$ cat config.mk
export PLATFORM = ihp-sg13g2
export DESIGN_NAME = armleocpu_store_splitter
export DESIGN_NICKNAME = d
export VERILOG_FILES = /design/src/rtl/armleocpu_store_splitter.sv
export SDC_FILE = /design/constraint.sdc
export NUM_CORES = 1
export LEC_CHECK = 0
export ABC_CLOCK_PERIOD_IN_PS = 1800
export BUFFER_PORTS_ARGS = -buffer_cell sg13g2_buf_2
export CAP_MARGIN = 5
export CORE_MARGIN = 22
export CORE_UTILIZATION = 23
export DETAILED_ROUTE_END_ITERATION = 8
export HOLD_SLACK_MARGIN = 0.02
export PLACE_DENSITY = 0.38
export SETUP_SLACK_MARGIN = 0.3
export SYNTH_ARGS = -nofsm -noshare
export SYNTH_HDL_FRONTEND = slang
export SYNTH_SLANG_ARGS = --single-unit
$ cat constraint.sdc
create_clock -name clk -period 1.8 [get_ports clk]
set_clock_uncertainty 0.1 [all_clocks]
set_input_delay 0.09 -clock clk [delete_from_list [all_inputs] [get_ports clk]]
set_output_delay 0.09 -clock clk [all_outputs]
set_load 0.01 [all_outputs]
$ cat src/rtl/armleocpu_store_splitter.sv
// Store data path: turns one CPU store into one or two lane-aligned bus write
// beats with byte strobes, then reports a single completion with status.
module armleocpu_store_splitter #(
  parameter int DATA_WIDTH       = 32,
  parameter bit ALLOW_MISALIGNED = 1'b1
) (
  input  logic                    clk,
  input  logic                    rst_n,

  input  logic                    req_valid,
  output logic                    req_ready,
  input  logic [31:0]             req_addr,
  input  logic [1:0]              req_type,
  input  logic [DATA_WIDTH-1:0]   req_data,

  output logic                    bus_valid,
  input  logic                    bus_ready,
  output logic [31:0]             bus_addr,
  output logic [DATA_WIDTH-1:0]   bus_data,
  output logic [DATA_WIDTH/8-1:0] bus_strb,
  input  logic                    bus_bvalid,
  input  logic                    bus_berror,

  output logic                    done_valid,
  output logic                    done_error,
  output logic                    done_missaligned,
  output logic                    done_unknowntype
);

  localparam int BYTES = DATA_WIDTH / 8;
  localparam int OFS   = $clog2(BYTES);
  localparam int SW    = 2 * BYTES;
  localparam int DW2   = 2 * DATA_WIDTH;

  typedef enum logic [2:0] {
    S_IDLE,
    S_SEND0,
    S_SEND1,
    S_WAIT,
    S_DONE
  } state_t;

  state_t state, state_n;

  logic                  bus_valid_n;
  logic [31:0]           bus_addr_n;
  logic [DATA_WIDTH-1:0] bus_data_n;
  logic [BYTES-1:0]      bus_strb_n;
  logic                  done_valid_n, done_error_n, done_miss_n, done_unk_n;
  logic [1:0]            rsp_cnt, rsp_cnt_n;
  logic                  split_q, split_n;
  logic [31:0]           b1_addr, b1_addr_n;
  logic [DATA_WIDTH-1:0] b1_data, b1_data_n;
  logic [BYTES-1:0]      b1_strb, b1_strb_n;

  // Request decode, only meaningful in the accept cycle
  logic [OFS-1:0] off;
  logic [SW-1:0]  mask, strb_wide;
  logic [DW2-1:0] data_wide;
  logic [2:0]     align;
  logic [31:0]    base;
  logic           misaligned, split, unknown;

  assign off  = req_addr[OFS-1:0];
  assign base = {req_addr[31:OFS], {OFS{1'b0}}};

  always_comb begin
    mask  = '0;
    align = '0;
    case (req_type)
      2'd0: begin mask = SW'(8'h01); align = 3'd0; end
      2'd1: begin mask = SW'(8'h03); align = 3'd1; end
      2'd2: begin mask = SW'(8'h0F); align = 3'd3; end
      default: begin mask = SW'(8'hFF); align = 3'd7; end
    endcase
  end

  // The upper half of the double-width shift is exactly the second beat
  assign strb_wide  = mask << off;
  assign data_wide  = DW2'(req_data) << {off, 3'b000};
  assign misaligned = (3'(off) & align) != 3'd0;
  assign split      = |strb_wide[SW-1:BYTES];
  assign unknown    = (req_type == 2'd3) && (DATA_WIDTH < 64);

  assign req_ready = (state == S_IDLE);

  always_comb begin
    state_n      = state;
    bus_valid_n  = bus_valid;
    bus_addr_n   = bus_addr;
    bus_data_n   = bus_data;
    bus_strb_n   = bus_strb;
    done_valid_n = 1'b0;
    done_error_n = done_error;
    done_miss_n  = done_missaligned;
    done_unk_n   = done_unknowntype;
    rsp_cnt_n    = rsp_cnt;
    split_n      = split_q;
    b1_addr_n    = b1_addr;
    b1_data_n    = b1_data;
    b1_strb_n    = b1_strb;

    // Responses may arrive while beats are still being issued
    if (bus_bvalid && state != S_IDLE && state != S_DONE) begin
      rsp_cnt_n    = rsp_cnt + 2'd1;
      done_error_n = done_error | bus_berror;
    end

    case (state)
      S_IDLE: begin
        if (req_valid) begin
          done_error_n = 1'b0;
          done_miss_n  = 1'b0;
          done_unk_n   = 1'b0;
          rsp_cnt_n    = '0;
          if (unknown) begin
            done_unk_n   = 1'b1;
            done_valid_n = 1'b1;
            state_n      = S_DONE;
          end else if (misaligned && !ALLOW_MISALIGNED) begin
            done_miss_n  = 1'b1;
            done_valid_n = 1'b1;
            state_n      = S_DONE;
          end else begin
            bus_valid_n = 1'b1;
            bus_addr_n  = base;
            bus_data_n  = data_wide[DATA_WIDTH-1:0];
            bus_strb_n  = strb_wide[BYTES-1:0];
            split_n     = split;
            b1_addr_n   = base + 32'(BYTES);
            b1_data_n   = data_wide[DW2-1:DATA_WIDTH];
            b1_strb_n   = strb_wide[SW-1:BYTES];
            state_n     = S_SEND0;
          end
        end
      end
      S_SEND0: begin
        if (bus_ready) begin
          if (split_q) begin
            bus_addr_n = b1_addr;
            bus_data_n = b1_data;
            bus_strb_n = b1_strb;
            state_n    = S_SEND1;
          end else begin
            bus_valid_n = 1'b0;
            state_n     = S_WAIT;
          end
        end
      end
      S_SEND1: begin
        if (bus_ready) begin
          bus_valid_n = 1'b0;
          state_n     = S_WAIT;
        end
      end
      S_WAIT: begin
        if (rsp_cnt_n == (split_q ? 2'd2 : 2'd1)) begin
          done_valid_n = 1'b1;
          state_n      = S_DONE;
        end
      end
      S_DONE: begin
        state_n = S_IDLE;
      end
      default: begin
        state_n = S_IDLE;
      end
    endcase
  end

  always_ff @(posedge clk or negedge rst_n) begin
    if (!rst_n) begin
      state            <= S_IDLE;
      bus_valid        <= 1'b0;
      bus_addr         <= '0;
      bus_data         <= '0;
      bus_strb         <= '0;
      done_valid       <= 1'b0;
      done_error       <= 1'b0;
      done_missaligned <= 1'b0;
      done_unknowntype <= 1'b0;
      rsp_cnt          <= '0;
      split_q          <= 1'b0;
      b1_addr          <= '0;
      b1_data          <= '0;
      b1_strb          <= '0;
    end else begin
      state            <= state_n;
      bus_valid        <= bus_valid_n;
      bus_addr         <= bus_addr_n;
      bus_data         <= bus_data_n;
      bus_strb         <= bus_strb_n;
      done_valid       <= done_valid_n;
      done_error       <= done_error_n;
      done_missaligned <= done_miss_n;
      done_unknowntype <= done_unk_n;
      rsp_cnt          <= rsp_cnt_n;
      split_q          <= split_n;
      b1_addr          <= b1_addr_n;
      b1_data          <= b1_data_n;
      b1_strb          <= b1_strb_n;
    end
  end

endmodule

$ cat ihp-sg13g2_excerpts/config.mk
# From ihp-sg13g2/config.mk (excerpt)
# A value set with ?= is a default, which the design's own settings replace.
export DONT_USE_CELLS += \
sg13g2_lgcp_1 \
sg13g2_sighold \
sg13g2_slgcp_1 \
sg13g2_dfrbp_2
export CORE_MARGIN ?= 17.5
export PLACE_DENSITY ?= 0.65
export MIN_ROUTING_LAYER    ?= Metal2
export MAX_ROUTING_LAYER    ?= Metal5
$ cat ihp-sg13g2_excerpts/tech.lef
# From ihp-sg13g2/lef/sg13g2_tech.lef (excerpt)
LAYER Metal1
  TYPE ROUTING ;
  DIRECTION HORIZONTAL ;
  PITCH 0.42 ;
  WIDTH 0.16 ;
END Metal1
LAYER Metal2
  TYPE ROUTING ;
  DIRECTION VERTICAL ;
  PITCH 0.48 ;
  WIDTH 0.20 ;
END Metal2
LAYER Metal3
  TYPE ROUTING ;
  DIRECTION HORIZONTAL ;
  PITCH 0.42 ;
  WIDTH 0.20 ;
END Metal3
LAYER Metal4
  TYPE ROUTING ;
  DIRECTION VERTICAL ;
  PITCH 0.48 ;
  WIDTH 0.20 ;
END Metal4
LAYER Metal5
  TYPE ROUTING ;
  DIRECTION HORIZONTAL ;
  PITCH 0.42 ;
  WIDTH 0.20 ;
END Metal5
# From ihp-sg13g2/lef/sg13g2_stdcell.lef (excerpt)
SITE CoreSite
  CLASS CORE ;
  SIZE 0.48 BY 3.78 ;
END CoreSite
$ cat ihp-sg13g2_excerpts/setRC.tcl
# From ihp-sg13g2/setRC.tcl (excerpt)
# kohm/um and pF/um, for estimates until the routed wires are extracted.
set_layer_rc -layer Metal2 -resistance 2.53519E-03 -capacitance 1.69121E-04
set_layer_rc -layer Metal3 -resistance 1.54329E-03 -capacitance 1.82832E-04
set_layer_rc -layer Metal4 -resistance 6.31424E-04 -capacitance 1.66454E-04
set_layer_rc -layer Metal5 -resistance 6.84051E-04 -capacitance 8.57431E-05
set_wire_rc -signal -resistance 2.07259E-03 -capacitance 1.73072E-04
set_wire_rc -clock -resistance 2.48603E-03 -capacitance 1.44812E-04
$ cat ihp-sg13g2_excerpts/cells.lib
/* An excerpt, not the whole library; the values are those that the flow read. Cells: for some kinds
   of gate, the type with the most total area after synthesis of the first run. Some cells of the
   worst setup path after layout of the first run are included. Delay tables are given for some arcs
   of that path, cut to the rows and columns near its slews and loads. Everything else is left out.
   */
/* ihp-sg13g2/lib/sg13g2_stdcell_typ_1p20V_25C.lib */
library (sg13g2_stdcell_typ_1p20V_25C) {
  delay_model : table_lookup;
  capacitive_load_unit (1,pf);
  leakage_power_unit : "1pW";
  time_unit : "1ns";
  voltage_unit : "1V";
  input_threshold_pct_fall : 50;
  input_threshold_pct_rise : 50;
  nom_temperature : 25;
  nom_voltage : 1.2;
  output_threshold_pct_fall : 50;
  output_threshold_pct_rise : 50;
  slew_lower_threshold_pct_fall : 20;
  slew_lower_threshold_pct_rise : 20;
  slew_upper_threshold_pct_fall : 80;
  slew_upper_threshold_pct_rise : 80;
  operating_conditions (sg13g2_stdcell_typ_1p20V_25C) {
    process : 1;
    temperature : 25;
    voltage : 1.2;
  }
  lu_table_template (TIMING_DELAY_7x7ds1) {
    variable_1 : input_net_transition;
    variable_2 : total_output_net_capacitance;
  }
  cell (sg13g2_and2_1) {
    area : 9.072;
    pin (X) {
      direction : "output";
      function : "(A*B)";
      timing () {
        related_pin : "A";
        timing_sense : positive_unate;
        timing_type : combinational;
        cell_fall (TIMING_DELAY_7x7ds1) {
          index_1 ("0.0186, 0.0966, 0.174");
          index_2 ("0.001, 0.0234");
          values ( \
            "0.0563805, 0.112298", \
            "0.0899375, 0.147249", \
            "0.110853, 0.169767" \
          );
        }
      }
    }
    pin (A) {
      direction : "input";
      capacitance : 0.00254256;
    }
    pin (B) {
      direction : "input";
      capacitance : 0.00253612;
    }
  }
  cell (sg13g2_buf_1) {
    area : 7.2576;
    cell_leakage_power : 110.317;
    pin (X) {
      direction : "output";
      function : "A";
      timing () {
        related_pin : "A";
        timing_sense : positive_unate;
        timing_type : combinational;
        cell_fall (TIMING_DELAY_7x7ds1) {
          index_1 ("0.0186, 0.0966");
          index_2 ("0.0234, 0.039");
          values ( \
            "0.107891, 0.142774", \
            "0.142136, 0.177085" \
          );
        }
      }
    }
    pin (A) {
      direction : "input";
      capacitance : 0.00226339;
    }
  }
  cell (sg13g2_buf_4) {
    area : 14.5152;
    pin (X) {
      direction : "output";
      function : "A";
      timing () {
        related_pin : "A";
        timing_sense : positive_unate;
        timing_type : combinational;
        cell_rise (TIMING_DELAY_7x7ds1) {
          index_1 ("0.0966, 0.174");
          index_2 ("0.001, 0.0936, 0.156");
          values ( \
            "0.112562, 0.189354, 0.233147", \
            "0.142069, 0.221334, 0.264958" \
          );
        }
      }
    }
    pin (A) {
      direction : "input";
      capacitance : 0.00370215;
    }
  }
  cell (sg13g2_dfrbpq_1) {
    area : 48.9888;
    cell_leakage_power : 510.516;
    pin (Q) {
      direction : "output";
      function : "IQ";
    }
    pin (CLK) {
      direction : "input";
      capacitance : 0.00276968;
    }
    pin (D) {
      direction : "input";
      capacitance : 0.00141962;
    }
    pin (RESET_B) {
      direction : "input";
      capacitance : 0.00508666;
    }
    ff (IQ,IQN) {
      clear : "RESET_B'";
      clocked_on : "CLK";
      next_state : "D";
    }
  }
  cell (sg13g2_dlygate4sd3_1) {
    area : 16.3296;
    pin (X) {
      direction : "output";
      function : "A";
      timing () {
        related_pin : "A";
        timing_sense : positive_unate;
        timing_type : combinational;
        cell_fall (TIMING_DELAY_7x7ds1) {
          index_1 ("0.0186, 0.0966, 0.174");
          index_2 ("0.001, 0.0234");
          values ( \
            "0.35893, 0.437052", \
            "0.402075, 0.480173", \
            "0.438218, 0.516379" \
          );
        }
      }
    }
    pin (A) {
      direction : "input";
      capacitance : 0.00150175;
    }
  }
  cell (sg13g2_mux2_1) {
    area : 18.144;
    cell_leakage_power : 246.339;
    pin (X) {
      direction : "output";
      function : "(!S*A0)+(S*A1)";
    }
    pin (A0) {
      direction : "input";
      capacitance : 0.00278055;
    }
    pin (A1) {
      direction : "input";
      capacitance : 0.00288461;
    }
    pin (S) {
      direction : "input";
      capacitance : 0.00505031;
    }
  }
  cell (sg13g2_nand2_1) {
    area : 7.2576;
    cell_leakage_power : 81.2456;
    pin (Y) {
      direction : "output";
      function : "!(A*B)";
    }
    pin (A) {
      direction : "input";
      capacitance : 0.00288593;
    }
    pin (B) {
      direction : "input";
      capacitance : 0.00297812;
    }
  }
  cell (sg13g2_nand4_1) {
    area : 10.8864;
    pin (Y) {
      direction : "output";
      function : "!(A*B*C*D)";
      timing () {
        related_pin : "D";
        timing_sense : negative_unate;
        timing_type : combinational;
        cell_rise (TIMING_DELAY_7x7ds1) {
          index_1 ("0.0186, 0.0966");
          index_2 ("0.001, 0.0234, 0.039");
          values ( \
            "0.0341768, 0.100116, 0.144279", \
            "0.0675785, 0.143957, 0.188561" \
          );
        }
      }
    }
    pin (A) {
      direction : "input";
      capacitance : 0.00287103;
    }
    pin (B) {
      direction : "input";
      capacitance : 0.00301034;
    }
    pin (C) {
      direction : "input";
      capacitance : 0.00302907;
    }
    pin (D) {
      direction : "input";
      capacitance : 0.00299934;
    }
  }
  cell (sg13g2_nor3_1) {
    area : 9.072;
    pin (Y) {
      direction : "output";
      function : "!(A+B+C)";
      timing () {
        related_pin : "C";
        timing_sense : negative_unate;
        timing_type : combinational;
        cell_rise (TIMING_DELAY_7x7ds1) {
          index_1 ("0.0186, 0.0966");
          index_2 ("0.001, 0.0234");
          values ( \
            "0.05497, 0.255903", \
            "0.079928, 0.28532" \
          );
        }
      }
    }
    pin (A) {
      direction : "input";
      capacitance : 0.00301098;
    }
    pin (B) {
      direction : "input";
      capacitance : 0.00302226;
    }
    pin (C) {
      direction : "input";
      capacitance : 0.00289876;
    }
  }
  cell (sg13g2_o21ai_1) {
    area : 9.072;
    cell_leakage_power : 126.64;
    pin (Y) {
      direction : "output";
      function : "!((A1+A2)*B1)";
    }
    pin (A1) {
      direction : "input";
      capacitance : 0.00337155;
    }
    pin (A2) {
      direction : "input";
      capacitance : 0.0033406;
    }
    pin (B1) {
      direction : "input";
      capacitance : 0.00320963;
    }
  }
}
* Yosys cells after proc, flatten, opt, wreduce, memory -nomap -nowiden
Index checks and enable logic that the tools add are counted.
Cells by class: add/subtract/negate cells 2, $mul 0, divide/modulo/power cells 0, $lt $le $gt $ge 0, eq/ne operators 15, shift operators 2, multiplexer cells 40, bitwise operators 2, reductions and logical operators 13
Operators with widths (count):
- $mux 32 | 8
- $pmux 32 s2 | 2
- $shl 32x5->64 | 1
- $add 32x3->32 const B | 1
- $pmux 8 s3 | 1
- $mux 4 | 4
- $mux 3 | 5
- $ne 2x2->1 const B | 7
- $mux 1 | 12
- $pmux 3 s4 | 1
- $mux 2 | 4
- $pmux 4 s2 | 1
- $shl 8x2->8 | 1
- $eq 3x2->1 const B | 2
- $reduce_and 6->1 | 1
- $reduce_bool 3->1 | 2
- $reduce_and 5->1 | 1
- $eq 2x2->1 const B | 2
- $reduce_and 4->1 | 1
- $reduce_or 4->1 | 1
- $eq 3x1->1 const B | 1
- $logic_not 3->1 | 1
- $ne 3x3->1 const B | 1
- $pmux 1 s3 | 1
- 11 further kinds | 12
Word-level totals: bits in registers 146, latch bits 0, memory bits (writable) 0, memory bits (read-only) 0, bits of input ports 72, output and inout bits 74, word-level logic and storage cells 87, memories kept 0

* Longest topological paths before layout
Gate-level depths: netlist of the first run.
depth after elaboration 7, mapped depth 11, gate-level depth less buffers 5

* Worst setup path after synthesis of the first run
Ideal clock, no wire load.
kind register -> register, start register state[0], end register bus_data[0], library setup time 0.122 ns, arrival 1.173 ns, data required time 1.578 ns, slack 0.405 ns, cell stages (with the launch flop) 12, path buffers 6, period minus slack after synthesis 1.395 ns, path through dfrbpq_1 buf_8 or3_1 buf_4 inv_4 nand3_1 buf_2 a22oi_1 buf_4 buf_16 buf_16 mux2_1
On the way: longest elaborated chain between the ends 3, elaborated cells on any way between the ends 9, classes of those cells eq/ne (5); mux (1); reduce/logical (3)
Ends and longest elaborated chain:
- start: declaration | line 43 | state_t state, state_n;
- start signal: assignment | line 188 | state <= state_n;
- $eq 3x1->1 / $logic_not 3->1 (equally long branches) | line 109 | case (state)
- $ne 2x2->1 (no source line) / $reduce_bool 2->1 (equally long branches)
- $reduce_and 5->1 (no source line)
- end signal: assignment | line 191 | bus_data <= bus_data_n;
- end: declaration | line 19 | output logic [DATA_WIDTH-1:0] bus_data,
Several ways; a longest one is shown, not always the timed one. A chain may end at the register's enable or synchronous reset.

* Worst setup path after layout of the first run
start input req_type[0], end register b1_addr[25]
On the way: longest elaborated chain between the ends 3
Ends and longest elaborated chain:
- start: declaration | line 13 | input logic [1:0] req_type,
- $eq 2x2->1 | line 83 | assign unknown = (req_type == 2'd3) && (DATA_WIDTH < 64);
- $not 1->1 (no source line)
- $reduce_and 3->1 (no source line)
- end signal: assignment | line 199 | b1_addr <= b1_addr_n;
- end: declaration | line 52 | logic [31:0] b1_addr, b1_addr_n;
Every way passes these cells.

* Use of the excerpt's cells after synthesis of the first run
Instances and area:
- dfrbpq_1 | count 133, area 6515.5 um^2
- mux2_1 | count 132, area 2395.0 um^2
- o21ai_1 | count 70, area 635.0 um^2
- nand2_1 | count 72, area 522.5 um^2
- buf_1 | count 47, area 341.1 um^2
- nand4_1 | count 30, area 326.6 um^2
- and2_1 | count 15, area 136.1 um^2
- nor3_1 | count 14, area 127.0 um^2
- buf_4 | count 4, area 58.1 um^2
- types not in the excerpt (23) | count 241, area 2573.8 um^2
- all cells | count 758, area 13630.8 um^2

* Slew, load and delay along the final worst setup path of the first run
Extracted parasitics: loads include the wires, and delays are computed at the effective capacitance, not at the whole load.
Launch: kind input -> register, input arrival 0.0900 ns
Arc by arc:
- dlygate4sd3_1 | timing arc A -> X, edge in and out fall -> fall, input wire delay 0.0001 ns, input transition 0.0001 ns, fanout 1, load capacitance 0.0108 pF, cell delay 0.3830 ns
- buf_2 | timing arc A -> X, edge in and out fall -> fall, input wire delay 0.0002 ns, input transition 0.0600 ns, fanout 2, load capacitance 0.0114 pF, cell delay 0.0944 ns
- buf_1 | timing arc A -> X, edge in and out fall -> fall, input wire delay 0.0002 ns, input transition 0.0309 ns, fanout 8, load capacitance 0.0312 pF, cell delay 0.1303 ns
- and2_1 | timing arc A -> X, edge in and out fall -> fall, input wire delay 0.0002 ns, input transition 0.1021 ns, fanout 3, load capacitance 0.0182 pF, cell delay 0.1353 ns
- nor3_1 | timing arc C -> Y, edge in and out fall -> rise, input wire delay 0.0003 ns, input transition 0.0663 ns, fanout 1, load capacitance 0.0064 pF, cell delay 0.1190 ns
- buf_4 | timing arc A -> X, edge in and out rise -> rise, input wire delay 0.0000 ns, input transition 0.1197 ns, fanout 4, load capacitance 0.0261 pF, cell delay 0.1422 ns
- nand3_1 | timing arc B -> Y, edge in and out rise -> fall, input wire delay 0.0003 ns, input transition 0.0452 ns, fanout 1, load capacitance 0.0024 pF, cell delay 0.0706 ns
- dlygate4sd3_1 | timing arc A -> X, edge in and out fall -> fall, input wire delay 0.0000 ns, input transition 0.0553 ns, fanout 1, load capacitance 0.0036 pF, cell delay 0.3881 ns
- nand4_1 | timing arc D -> Y, edge in and out fall -> rise, input wire delay 0.0000 ns, input transition 0.0385 ns, fanout 1, load capacitance 0.0017 pF, cell delay 0.0449 ns
End of the path: arrival 1.5990 ns, data required time 1.9588 ns, slack 0.3598 ns

==> results of run 1 <==
## Yosys cell counts, types with 7 or more instances
library cell     count
sg13g2_and2_1       15
sg13g2_inv_1        41
sg13g2_nor2_1       10
sg13g2_nor4_1       12
sg13g2_nand3_1      51
sg13g2_mux2_1      132
sg13g2_nand2_1      72
sg13g2_nand4_1      30
sg13g2_xnor2_1      10
sg13g2_or4_1         8
sg13g2_a22oi_1      21
sg13g2_xor2_1        7
sg13g2_and4_1        9
sg13g2_buf_2        20
sg13g2_a21o_1        7
sg13g2_o21ai_1      70
sg13g2_a21oi_1      16
sg13g2_dfrbpq_1    133
sg13g2_buf_1        47
sg13g2_nor3_1       14
## logic make-up (layout without fill, tap and decap cells)
| family | count (synthesis) | after routing | synth area share (%) |
|---|---|---|---|
| and+or+nand+nor | 238 | 238 | 16.35 |
| muxes | 132 | 132 | 17.57 |
| xor gates and xnor gates | 17 | 17 | 1.810 |
| buffers and inverters | 121 | 426 | 8.160 |
| other | 1 | 3 | 0.05324 |
| DFF | 133 | 133 | 47.80 |
| AOI/OAI and AO/OA | 116 | 116 | 8.260 |
## cell type report
| cell class | instances | area [um2] | area share [%] |
|---|---|---|---|
| timing repair buffer | 330 | 3498 | 19.64 |
| tie | 3 | 21.77 | 0.1223 |
| multi-input combinational | 503 | 6007 | 33.73 |
| clock buffer | 49 | 1504 | 8.446 |
| clock inverter | 5 | 27.22 | 0.1528 |
| inverter | 42 | 234.1 | 1.314 |
| sequential | 133 | 6516 | 36.59 |
## power by group through the flow
stage	clock network [uW]	registers [uW]	logic (uW)
after floorplan	0	6310	2370
after global placement	0	6330	3620
after detailed placement	0	6320	3630
after CTS	3830	6300	3770
after global routing	3980	6380	4210
final	3780	6270	3790
## through the flow
stage | total power [uW] | setup slack (ns) | instances
finish | 13840 | 0.3598 | 1065
global route | 14580 | 0.2606 | 1065
CTS | 13900 | 0.3106 | 1057
detailed placement | 9941 | 0.1763 | 930
global placement | 9950 | 0.2186 | 930
floorplan | 8676 | 0.4052 | 760
## registers in the layout (all words and copies together), names as in the netlist
| signal | cells |
|---|---|
| b1_addr | 30 |
| done_valid | 1 |
| b1_data | 24 |
| bus_addr | 30 |
| rsp_cnt | 2 |
| done_error | 1 |
| bus_data | 32 |
| bus_valid | 1 |
| b1_strb | 4 |
| done_unknowntype | 1 |
| state | 3 |
| bus_strb | 4 |
## repair_timing
action / CTS / global route
endpoints found under the hold margin: 107 / 0
endpoints found under the setup margin: 70 / 84
setup buffers: 0 / 8
pin swaps: 0 / 4
hold buffers: 73 / 0
gates resized for setup: 14 / 26
## critical path, stage by stage
cell	delay, ns
sg13g2_dlygate4sd3_1	0.38
sg13g2_buf_2	0.09
sg13g2_buf_1	0.13
sg13g2_and2_1	0.14
sg13g2_nor3_1	0.12
sg13g2_buf_4	0.14
sg13g2_nand3_1	0.07
sg13g2_dlygate4sd3_1	0.39
sg13g2_nand4_1	0.04
## layer usage
layer   part of all wire, %  up-vias  global-route usage (%)
Metal4                 0.48        4                       0
Metal3                   45       51                   9.606
Metal2                   54     2970                   14.45
Metal1                    -     3394                       -
Metal5                 0.12        -                       0
## worst paths after layout
check	startpoint	to	depth (start not counted)	slack [ns]
setup reg to reg	state[2]$_DFFE_PN0P_	bus_data[17]$_DFFE_PN0P_	6	0.37
setup / recovery	req_type[0]	b1_addr[25]$_DFFE_PN0P_	9	0.36
max in group asynchronous	rst_n	bus_data[17]$_DFFE_PN0P_	3	1.13
hold / removal	rst_n	b1_addr[20]$_DFFE_PN0P_	2	0.04
min in group clk	req_data[9]	bus_data[25]$_DFFE_PN0P_	5	0.07
hold reg to reg	b1_strb[3]$_DFFE_PN0P_	b1_strb[3]$_DFFE_PN0P_	1	0.17
==> results.md, run 1 <==
Outcome:
- The flow ran to the end, but the final reports show violations.
- The checks that failed: max-fanout violations.

Worst setup path:
- The required time of the critical path is 1.96 ns.
- The category of the most critical setup path is in -> reg.
- STA classifies the critical path endpoint as a flip-flop.
- The kind of launch point of the worst setup path is an input pin.
- Along the worst path, the maximum fanout reaches 8.
- Data on the critical path arrives at its endpoint at 1.60 ns.

Clocking:
- The clock root buffer is sg13g2_buf_8.
- In this run, CTS created clock tree buffers numbering 49.
- The clock tree from TritonCTS is built.
- After clock tree synthesis, the clock-pin slew on the worst setup and hold paths is ~0.030 ns.
- The H-tree was split into 5 levels.
- The clock latency on the worst-skew pair is 0.38 ns.
- The sink count of the clock tree is 133.
- The clock passes through at most 3 buffers.

Logic synthesis:
- By area the synthesized netlist is led by sg13g2_dfrbpq_1 (48%), sg13g2_mux2_1 (18%), sg13g2_o21ai_1 (4.7%).
- The cell area that synthesis handed to floorplanning was 13630 um2.
- Averaged over all synthesized cells, the footprint is 17.98 um2.
- The synthesis warning total is 1.
- The sequential share of the synthesized area is 47.80%.
- The count of cell types in the netlist is 32.
- For this run, the leading register cell type out of synthesis is sg13g2_dfrbpq_1.
- The register bit total from synthesis is between 100 and 150.
- The synthesized design devotes to its leading area cell type 47.80% of total area.
- The cell count after synthesis is 758.
- The largest total area in the synthesized netlist belongs to sg13g2_dfrbpq_1.

Route:
- The via total after detailed routing is about 6.4k.
- The wire length on Metal2 is approximately 20000 um.
- Summed over all nets, wire length on Metal4 after detailed routing comes to 178 um.
- The number of detailed-routing iterations run before antenna repair is 4.
- The violation count after the first detailed-route iteration is 251.
- The antenna violation net count after detailed routing is 0.
- The per-cell routed wire length is roughly 34 um.
- The wire length on Metal3 is roughly 17000 um.
- After detailed routing, the number of vias per cell comes to 6.027.
- The sum of routed wire length over all layers is 36710 um.
- For this run, design rule violations remaining after detail routing come to 0.

Placed design:
- Port buffering added around 140 buffers.
- Summing all placed instances gives a cell area of 14860 um2.
- Detailed placement ended at an HPWL of 28740 um.
- Routability-driven placement finished with a final weighted congestion of 0.5083.

GRT:
- The number of global-route vias before repair is a little over 7k.
- The first global-routing pass estimated 53760 um of wire.
- For this run, the total global-route usage over all layers was measured as under 10%.
- Summed over all layers, the global routing overflow is 0.
- Entering global routing, the biggest net connects 17 pins.
- The number of antenna violations at the first check in global routing was 0.

Flow run:
- The number of maximum-capacitance violations is 0.

Cells and area:
- Cells with a size suffix above 1 make up 21.88% of the layout.
- The most frequent standard cell in the layout excluding fill and tap cells is sg13g2_buf_2.
- The final standard cell utilization of the core is 30.25%.
- In the layout the commonest cells are sg13g2_buf_2 (163), sg13g2_dfrbpq_1 (133), sg13g2_mux2_1 (132).
- The count of antenna diodes in the layout is 0.
- The finished layout cell area is around 18000 um2.
- Counting the fill cells in the layout gives 3909.
- The number of nets in the final layout is 1134.
- Compared with the post-synthesis result, the final layout area differs by 30.64%.

Power:
- The switching power total is 3377 uW.
- The proportion of power drawn by the clock network is 27.3%.
- Internal power comes to roughly 10000 uW.
- Registers are responsible for between 40% and 50% of the overall power.
- The worst-case IR drop observed on VDD is slightly above 9 mV.
- The proportion of total power due to net switching is 24.40%.
- The total power divided by cell area is 777.1 nW/um2.
- The leakage component of the power is ~2.7 uW.
- Per report_power, the combinational group accounts for 27.4% of the total.

STA:
- Dividing the final minimum period by the clock period gives 80.01%.
- The max-slew headroom at the worst pin is 83.98%.
- Setup total negative slack on the finished layout was measured at 0 ns.
- The minimum hold slack is ~0.038 ns.
- The setup violation total in the final timing report is 0.
- The count of final max-slew check failures is 0.
- The number of max-fanout violations in the final report is 1.
- The worst path needs roughly 1.4 ns of the cycle, external delays included.
- The fmax is 694.4 MHz.
- The slew at the pin closest to its max-slew limit is 0.4016 ns.
- Setup repair after global routing could not meet its margin everywhere.
- The count of endpoints failing hold in the final timing report is 0.

Floorplan:
- The initial utilization of the core area, before any placement, comes to between 20% and 30%.
- The number of top-level pins is roughly 150.
- The die span in y is 287.5 um.
- After floorplanning, the core was divided into 64 placement rows.
- The die covers 82630 um2.
- The die extent in x is 287.5 um.
- In this run the standard cell core region covers 58870 um2.
- For this floorplan the total number of well-tap instances is 0.

Min path:
- The tightest min-delay check is of the in -> async type.
No activity file was read; power rests on OpenSTA's default activity.
==> inputs of run 2 (changes only) <==
- ABC_CLOCK_PERIOD_IN_PS: 1800 -> 1200
- PLACE_DENSITY: 0.38 -> 0.4
- clock period: 1.8 -> 1.2 ns (I/O delays scaled with it)
==> run 2 against run 1 <==
Against the previous run:
- the flow finishes with violations (negative hold slack, max-fanout violations, negative setup slack)
- power increased by 59%
- critical path type is now reg -> reg
- design area increased by 9.0%
- first-iteration DRC count increased by 1.2%
==> results.md, run 2 (same netlist as run 1, synthesis figures left out) <==
Placed design:
- The worst setup timing slack at the placement stage is -0.1804 ns.
- The final estimated routing congestion in global placement is between 0.5 and 0.6.
- The post-detailed-placement half-perimeter wirelength is 28820 um.
- The number of I/O port buffers is about 140.

Worst setup path:
- The count of buffering cells on the critical path with inverters included is 4.
- STA classifies the critical path startpoint as a flip-flop.
- The critical path crosses 8 cells after its start point.
- The largest delay contributor family on the critical path is buffers and inverters.
- The required time of the critical path is 1.35 ns.
- The end of the worst register-to-register path is bus_addr[12]$_DFFE_PN0P_.
- The worst reg-to-reg path cell count is 8.
- The largest fanout on the critical path is 7.
- STA classifies the critical path endpoint as a flip-flop.
- The internal reg-to-reg setup slack is -0.14 ns.
- The slowest cell on the critical path is sg13g2_dfrbpq_2.
- For this run, the slowest stage of the critical path takes 0.19 ns.
- The signal arrival time at the worst endpoint is 1.49 ns.
- The launching point of the worst reg2reg path is state[2]$_DFFE_PN0P_.
- The signal on the critical path passes through or3_1 -> inv_4 -> nand3_1 -> a22oi_1 -> buf_2 -> buf_16 -> buf_2 -> mux2_1.
- The most common cell type on the critical path is sg13g2_buf_2.
- The category of the most critical setup path is reg -> reg.

Floorplan:
- The starting density of the core is a little under a quarter.
- From bottom edge to top edge, the die measures between 200 and 300 um.
- The die is 287.5 um wide.
- The die covers 82630 um2.
- The number of top-level pins is between 100 and 150.
- The number of well taps is 0.
- The core region area is 58870 um2.
- The floorplan has 64 rows.

STA:
- The slew at the pin closest to its max-slew limit is 0.2343 ns.
- The count of final max-slew check failures is 0.
- Static timing analysis puts the maximum clock frequency at ~750 MHz.
- Setup repair after global routing could not meet its margin everywhere.
- The number of max-fanout violations in the final report came to 1.
- Setup violations remaining at the end of the flow were counted as 99.
- The max-slew headroom at the worst pin is 90.65%.
- The setup slack of the critical path after layout is -0.1371 ns.
- The post-layout minimum cycle time is 1.337 ns.
- Final hold analysis gives a worst-case slack of -0.003064 ns.
- In the finished design, the share of the clock period the worst path needs comes to 111.4%.
- The count of endpoints failing hold in the final timing report is 1.

Min path:
- The number of stages on the worst hold path is 6.
- The startpoint identified for the worst hold timing path is req_addr[10].
- The class of the most critical hold timing path is in -> reg.
- For hold timing, the worst endpoint is b1_addr[27]$_DFFE_PN0P_.

Power:
- Summed over all nets, the switching power comes to 5252 uW.
- The share of total power dissipated in combinational logic is 31.1%.
- The clock network burns approximately a quarter of the power.
- IR analysis of the VDD net gives a maximum drop of 21.96 mV.
- Of the total power, the share spent switching nets is 23.92%.
- Power spread over the standard cell area amounts to 1131 nW/um2.
- The leakage component of the power is 2.621 uW.
- The internal power of the cells is about 17000 uW.
- The part of the total power dissipated in sequential elements is 43.1%.
- The total power is 21960 uW.

Cells and area:
- 0 antenna diodes ended up in the layout.
- The largest registers in the layout are bus_data: 32 flops, b1_addr: 30 flops, bus_addr: 30 flops.
- The flip-flop count of the largest register, all copies and words added is 32.
- The top cell types in the final layout, fill and taps aside, are sg13g2_buf_2 (181), sg13g2_mux2_1 (132), sg13g2_dfrbpq_1 (127).
- The combined flip-flop and latch cell area is 6526 um2.
- The multi-input combinational cells in the finished layout cover a total of approximately 6100 um2.
- The number of nets in the final layout is 1217.
- The signed area change from the synthesized netlist to the final layout is 42.39%.
- Of the cells placed in the final design, the portion with a size suffix greater than 1 is 27.18%.
- The largest register by flop count is bus_data.
- The most frequent standard cell in the layout excluding fill and tap cells is sg13g2_buf_2.
- The filler cells instantiated in the layout total 3851.

GRT:
- The combined global-route utilization of all metal layers is 5.966%.
- Summed over all layers, the global routing overflow is 0.
- The first global-routing pass estimated 54720 um of wire.
- Entering global routing, the biggest net connects 17 pins.
- The number of antenna violations at the first check in global routing is 0.
- The number of global-route vias before repair was about 7.4k.

Clocking:
- The clock root buffer is sg13g2_buf_8.
- The clock reaches the later pin of the worst-skew pair after 0.37 ns.
- The H-tree depth is 5.
- Clock tree synthesis found a total of 133 sinks.
- No sink is reached through more buffers than the 3 on the longest clock path.
- After clock tree synthesis, the clock-pin slew on the worst setup and hold paths is roughly 0.030 ns.
- The clock tree from TritonCTS is built.
- Buffers inserted during clock tree synthesis total between 40 and 50.
- The number of hold-repair buffers added at the cts stage is 76.

Outcome:
- The checks that failed: negative hold slack, max-fanout violations, negative setup slack.
- The flow ran to the end, but the final reports show violations.

Route:
- The per-cell routed wire length is 32.54 um.
- After detailed routing, the Metal4 layer carries 595 um of wire.
- The number of detailed-routing iterations run before antenna repair is 4.
- Signal routing reaches up to Metal5.
- The violation count after the first detailed-route iteration is 254.
- The number of vias per cell is 5.845.
- The detailed router put a total of 20020 um of wire on Metal2.
- The count of nets left with antenna violations once routing finished came out at 0.
- The final route contains 6710 vias.
- The DRC violations left is 0.
- The sum of routed wire length over all layers is 37350 um.
- Detailed routing placed a total of 16730 um of wire on Metal3.

Flow run:
- Max-cap violations in this run came to 0.
==> run 2: worst max-delay path by stage <==
stage                                          end  slack, ns                  from
after global placement     bus_addr[5]$_DFFE_PN0P_      -0.18  state[2]$_DFFE_PN0P_
after CTS                 bus_addr[21]$_DFFE_PN0P_      -0.13  state[2]$_DFFE_PN0P_
after global routing       bus_addr[7]$_DFFE_PN0P_      -0.22  state[1]$_DFFE_PN0P_
final                     bus_addr[12]$_DFFE_PN0P_      -0.14  state[2]$_DFFE_PN0P_
after floorplan            bus_data[0]$_DFFE_PN0P_      -0.19  state[0]$_DFFE_PN0P_
after detailed placement   bus_addr[2]$_DFFE_PN0P_      -0.18  state[2]$_DFFE_PN0P_
==> run 2: metrics by stage <==
step                      std cells  instance area, um2  TNS, ns  util (%)
final                          1148               19410   -8.145     32.97
after floorplan                 760               13730   -10.38         -
after detailed placement        998               15820   -13.95     26.87
after global routing           1148               19410   -17.93     32.97
after global placement          998               15820   -13.32     26.87
after CTS                      1141               19210   -8.466     32.64
==> run 2: area by class of cell <==
class                      count  share of cell area [%]
sequential                   133                   33.62
multi-input combinational    503                   31.21
timing repair buffer         413                   25.95
clock buffer                  49                   7.749
inverter                      42                   1.215
clock inverter                 5                  0.1402
tie                            3                  0.1122
==> run 2: layer usage <==
| metal | GRT usage, % | vias to the layer above |
|---|---|---|
| Metal1 | - | 3564 |
| Metal3 | 9.664 | 76 |
| Metal2 | 14.72 | 3068 |
| Metal5 | 0 | - |
| Metal4 | 0.005285 | 2 |
==> run 2: what timing repair did <==
item | CTS | global route
endpoints found under the hold margin | 126 | 1
setup buffers | 13 | 7
pin swaps | 19 | 10
resized for setup | 64 | 25
gates cloned | 0 | 0
endpoints found under the setup margin | 134 | 139
==> run 2: power groups by stage <==
stage	clock, uW	sequential [uW]	combinational [uW]
6_report	5680	9460	6820
4_1_cts	5750	9480	6730
3_3_place_gp	0	9530	5850
2_1_floorplan	0	9460	3610
3_5_place_dp	0	9510	5860
5_1_grt	5980	9640	7470
==> run 2: worst min-delay path, cell delays in order <==
cell and delay [ns]:
sg13g2_buf_2 0.09, sg13g2_nand2_1 0.04, sg13g2_nor4_1 0.05, sg13g2_buf_2 0.08, sg13g2_nand4_1 0.05, sg13g2_nand3_1 0.05
==> inputs of run 3 (changes only) <==
- ABC_AREA: unset -> 1
==> run 3 against run 2 <==
Against the previous run:
- the run ends with max-fanout violations, negative setup slack unresolved
- worst setup slack got worse by 0.22 ns
- fmax is 14% lower
- sequential power grew 2%
- die area fell by 9.7%
- final cell count grew 16%
==> results.md, run 3 <==
Worst setup path:
- In this design, the stage delay of the slowest critical-path cell is ~0.11 ns.
- The category of the most critical setup path is in -> reg.
- The required time of the critical path is roughly 1.3 ns.
- The largest fanout on the critical path is 2.
- STA classifies the critical path startpoint as an input pin.
- The most numerous cell type found on the critical path is sg13g2_buf_1.
- The endpoint type of the worst setup path is a flip-flop.
- The slowest cell on the critical path is sg13g2_nor3_2.
- For the worst setup path, the data arrival time is roughly 1.7 ns.
- For the worst flop-to-flop path, the logic depth is 15.
- The internal reg-to-reg setup slack is -0.24 ns.

STA:
- The fmax is 643.0 MHz.
- The count of final max-slew check failures is 0.
- Setup violations remaining at the end of the flow were counted as ~130.
- Setup repair after global routing could not meet its margin everywhere.
- Across all setup checks in the final design, the least slack found is -0.3552 ns.
- The summed negative setup slack over all endpoints is -18.67 ns.
- The slew at the pin closest to its max-slew limit is 0.2740 ns.
- The max-slew headroom at the worst pin is 89.07%.
- The final critical path takes up 129.6% of the cycle.
- The post-layout minimum cycle time is roughly 1.6 ns.
- Across all hold checks on the routed design, the worst slack comes to 0.01681 ns.
- The count of endpoints failing hold in the final timing report was 0.
- The number of max-fanout violations in the final report was 1.

Logic synthesis:
- The most common cell in the netlist is sg13g2_nand2_1.
- The total standard cell area after synthesis is 12070 um2.
- The library cell occupying the most area in the post-synthesis netlist is sg13g2_dfrbpq_1.
- The synthesis warning total is 1.
- The area fraction of the dominant cell type after synthesis is 53.97%.
- The count of cell types in the netlist is 26.
- By area the synthesized netlist is led by sg13g2_dfrbpq_1 (54%), sg13g2_o21ai_1 (9.6%), sg13g2_nand2_1 (8.1%).
- The cell count after synthesis is 806.
- After synthesis, the most frequently instantiated cells are sg13g2_nand2_1 (134), sg13g2_dfrbpq_1 (133), sg13g2_o21ai_1 (128).
- The share of the Yosys chip area taken by registers is 53.97%.
- The average instance in the mapped netlist occupies 14.98 um2.
- For this run, the leading register cell type out of synthesis is sg13g2_dfrbpq_1.
- The register bit total from synthesis is 133.

Outcome:
- The final reports fail on max-fanout violations, negative setup slack.
- The flow ran to the end, but the final reports show violations.

Route:
- The via total after detailed routing is 7031.
- The DRC violations left is 0.
- The antenna violation net count after detailed routing is 0.
- The per-cell routed wire length is 26.72 um.
- Dividing the detail-routed via count by the number of cells gives 5.259.
- The violation count after the first detailed-route iteration is 250.
- The first TritonRoute pass finished after 4 iterations.
- After detailed routing, the total wire length is 35720 um.

GRT:
- The number of global-route vias before repair is 7573.
- The number of antenna violations at the first check in global routing is 0.
- Global routing finished with a remaining overflow of 0.
- The global-route wire length before repair is 53540 um.
- Global routing used 6.340% of the available tracks across all layers.
- Entering global routing, the biggest net connects 17 pins.

Power:
- The internal power of the cells totals 18660 uW.
- The largest voltage drop on the vdd net is 28.33 mV.
- After layout, the design draws a total of 25110 uW.
- The switching power total is 6448 uW.
- The total power divided by cell area is around 1200 nW/um2.
- The part of the total power dissipated in sequential elements is 38.4%.
- In this run the static leakage power is 2.116 uW.
- Of the total power, the share spent switching nets is 25.68%.
- In this run, the combinational gates consume 38.7% of the power.
- The proportion of power drawn by the clock network is 22.9%.

Cells and area:
- The net count of the finished layout is 1404.
- The flip-flop count of the largest register, all copies and words added is 32.
- The count of antenna diodes in the layout is 0.
- The finished layout cell area is 21210 um2.
- The area growth from synthesis to layout is 75.70%.
- The largest registers in the layout are bus_data: 32 flops, b1_addr: 30 flops, bus_addr: 30 flops.
- bus_data holds more flip-flops than any other register.
- The layout cell share with drive strength beyond 1 is 34.33%.
- The top cell types in the final layout, fill and taps aside, are sg13g2_buf_1 (177), sg13g2_buf_2 (171), sg13g2_o21ai_1 (128).
- The most frequent standard cell in the layout excluding fill and tap cells is sg13g2_buf_1.

Flow run:
- The number of maximum-capacitance violations is 0.

Min path:
- The tightest min-delay check is of the in -> reg type.
- The worst hold path passes through 7 cells.

Floorplan:
- Measured along the y axis, the die boundary spans between 200 and 300 um.
- The die covers about 75000 um2.
- The die extent in x is around 270 um.
- The floorplan has 60 rows.
- Tap insertion was completed with 0 tapcells.
- The starting density of the core is 23.25%.
- The core region is 51930 um2.
- In this run the count of I/O pins placed on the die edge is 146.

Placed design:
- Port buffering added roughly 140 buffers.
- The final estimated routing congestion in global placement is 0.5107.
- The worst setup timing slack at the placement stage is -0.6228 ns.
- The wire-length estimate of the detail-placed layout is 26270 um.
- The area after detailed placement is 15480 um2.

Clocking:
- The clock net in this run drives a total of 133 sinks.
- After clock tree synthesis, the flow added hold-fix buffers numbering 80.
- TritonCTS created 49 clock buffers.
- The maximum buffer depth of the clock tree is 3.
- The clock root buffer is sg13g2_buf_8.
- After clock tree synthesis, the clock-pin slew on the worst setup and hold paths is around 0.030 ns.
- For the worst-skew pair, the clock arrives at the later sink with an insertion delay of approximately 0.37 ns.
- The H-tree depth is 5.
- The clock tree from TritonCTS is built.
run 3: changes by cell type after synthesis, moves of 14 or more:
cell	change
sg13g2_mux2_1	-124
sg13g2_nand3_1	-34
sg13g2_nor2_1	+73
sg13g2_a22oi_1	+14
sg13g2_inv_1	+50
sg13g2_buf_2	-20
sg13g2_nand4_1	-24
sg13g2_nand2_1	+62
sg13g2_o21ai_1	+58
sg13g2_a21oi_1	+50
run 3: critical path: cells and delay by family:
| kind | cells | cell delay [ns] |
|---|---|---|
| buffers and inverters | 18 | 1.14 |
| and+or+nand+nor | 6 | 0.41 |
| AOI/OAI and AO/OA | 1 | 0.05 |
run 3: per-stage QoR:
step           util [%]  instances
4_1_cts           39.63       1321
3_5_place_dp      29.80       1099
3_3_place_gp      29.79       1098
2_1_floorplan         -        808
6_report          40.85       1337
5_1_grt           40.85       1337
run 3: routing by layer:
layer / track usage, % / up-vias / routed length [um]
Metal1: - / 3835 / -
Metal2: 15.82 / 3112 / 19610
Metal3: 10.14 / 84 / 15500
Metal4: 0 / 0 / 615
Metal5: 0 / - / 0
run 3: cells by family (layout without fill, tap and decap cells):
logic type	after synthesis	after routing	synth area share (%)
other	1	3	0.06012
AND/OR/NAND/NOR	282	282	18.43
AO/OA/AOI/OAI	234	234	18.27
XOR/XNOR	7	7	0.8417
multiplexers	8	8	1.202
buffers and inverters	141	670	7.230
flip-flops	133	133	53.97
run 3: worst paths after layout:
check                                                    end              startpoint
worst min register to register        b1_strb[3]$_DFFE_PN0P_  b1_strb[3]$_DFFE_PN0P_
worst min-delay path                    done_error$_DFF_PN0_              bus_bvalid
worst max-delay path                  b1_addr[8]$_DFFE_PN0P_             req_addr[3]
worst max register to register  done_unknowntype$_DFFE_PN0P_    state[0]$_DFFE_PN0P_
max in group asynchronous               state[0]$_DFFE_PN0P_                   rst_n
min in group asynchronous            bus_addr[4]$_DFFE_PN0P_                   rst_n
run 3: cell type report:
cell class / count / area (um2)
Multi-Input combinational cell: 531 / 5135
Fill cell: 3267 / 30720
Sequential cell: 133 / 6530
Inverter: 91 / 573.4
Tie cell: 3 / 21.77
Timing Repair Buffer: 523 / 7406
Clock inverter: 5 / 27.22
Clock buffer: 51 / 1519
run 3: repair_timing:
action,CTS,global route
setup buffers,86,16
pin swaps,31,29
endpoints found under the setup margin,133,137
resized for setup,146,80
hold endpoints to repair,136,1
run 3: power by group through the flow:
stage | logic, uW | registers (uW) | clock network [uW]
4_1_cts | 9150 | 9630 | 5840
5_1_grt | 10600 | 9790 | 6090
2_1_floorplan | 4030 | 9690 | 0
3_3_place_gp | 6410 | 9640 | 0
6_report | 9720 | 9640 | 5750
3_5_place_dp | 6400 | 9630 | 0
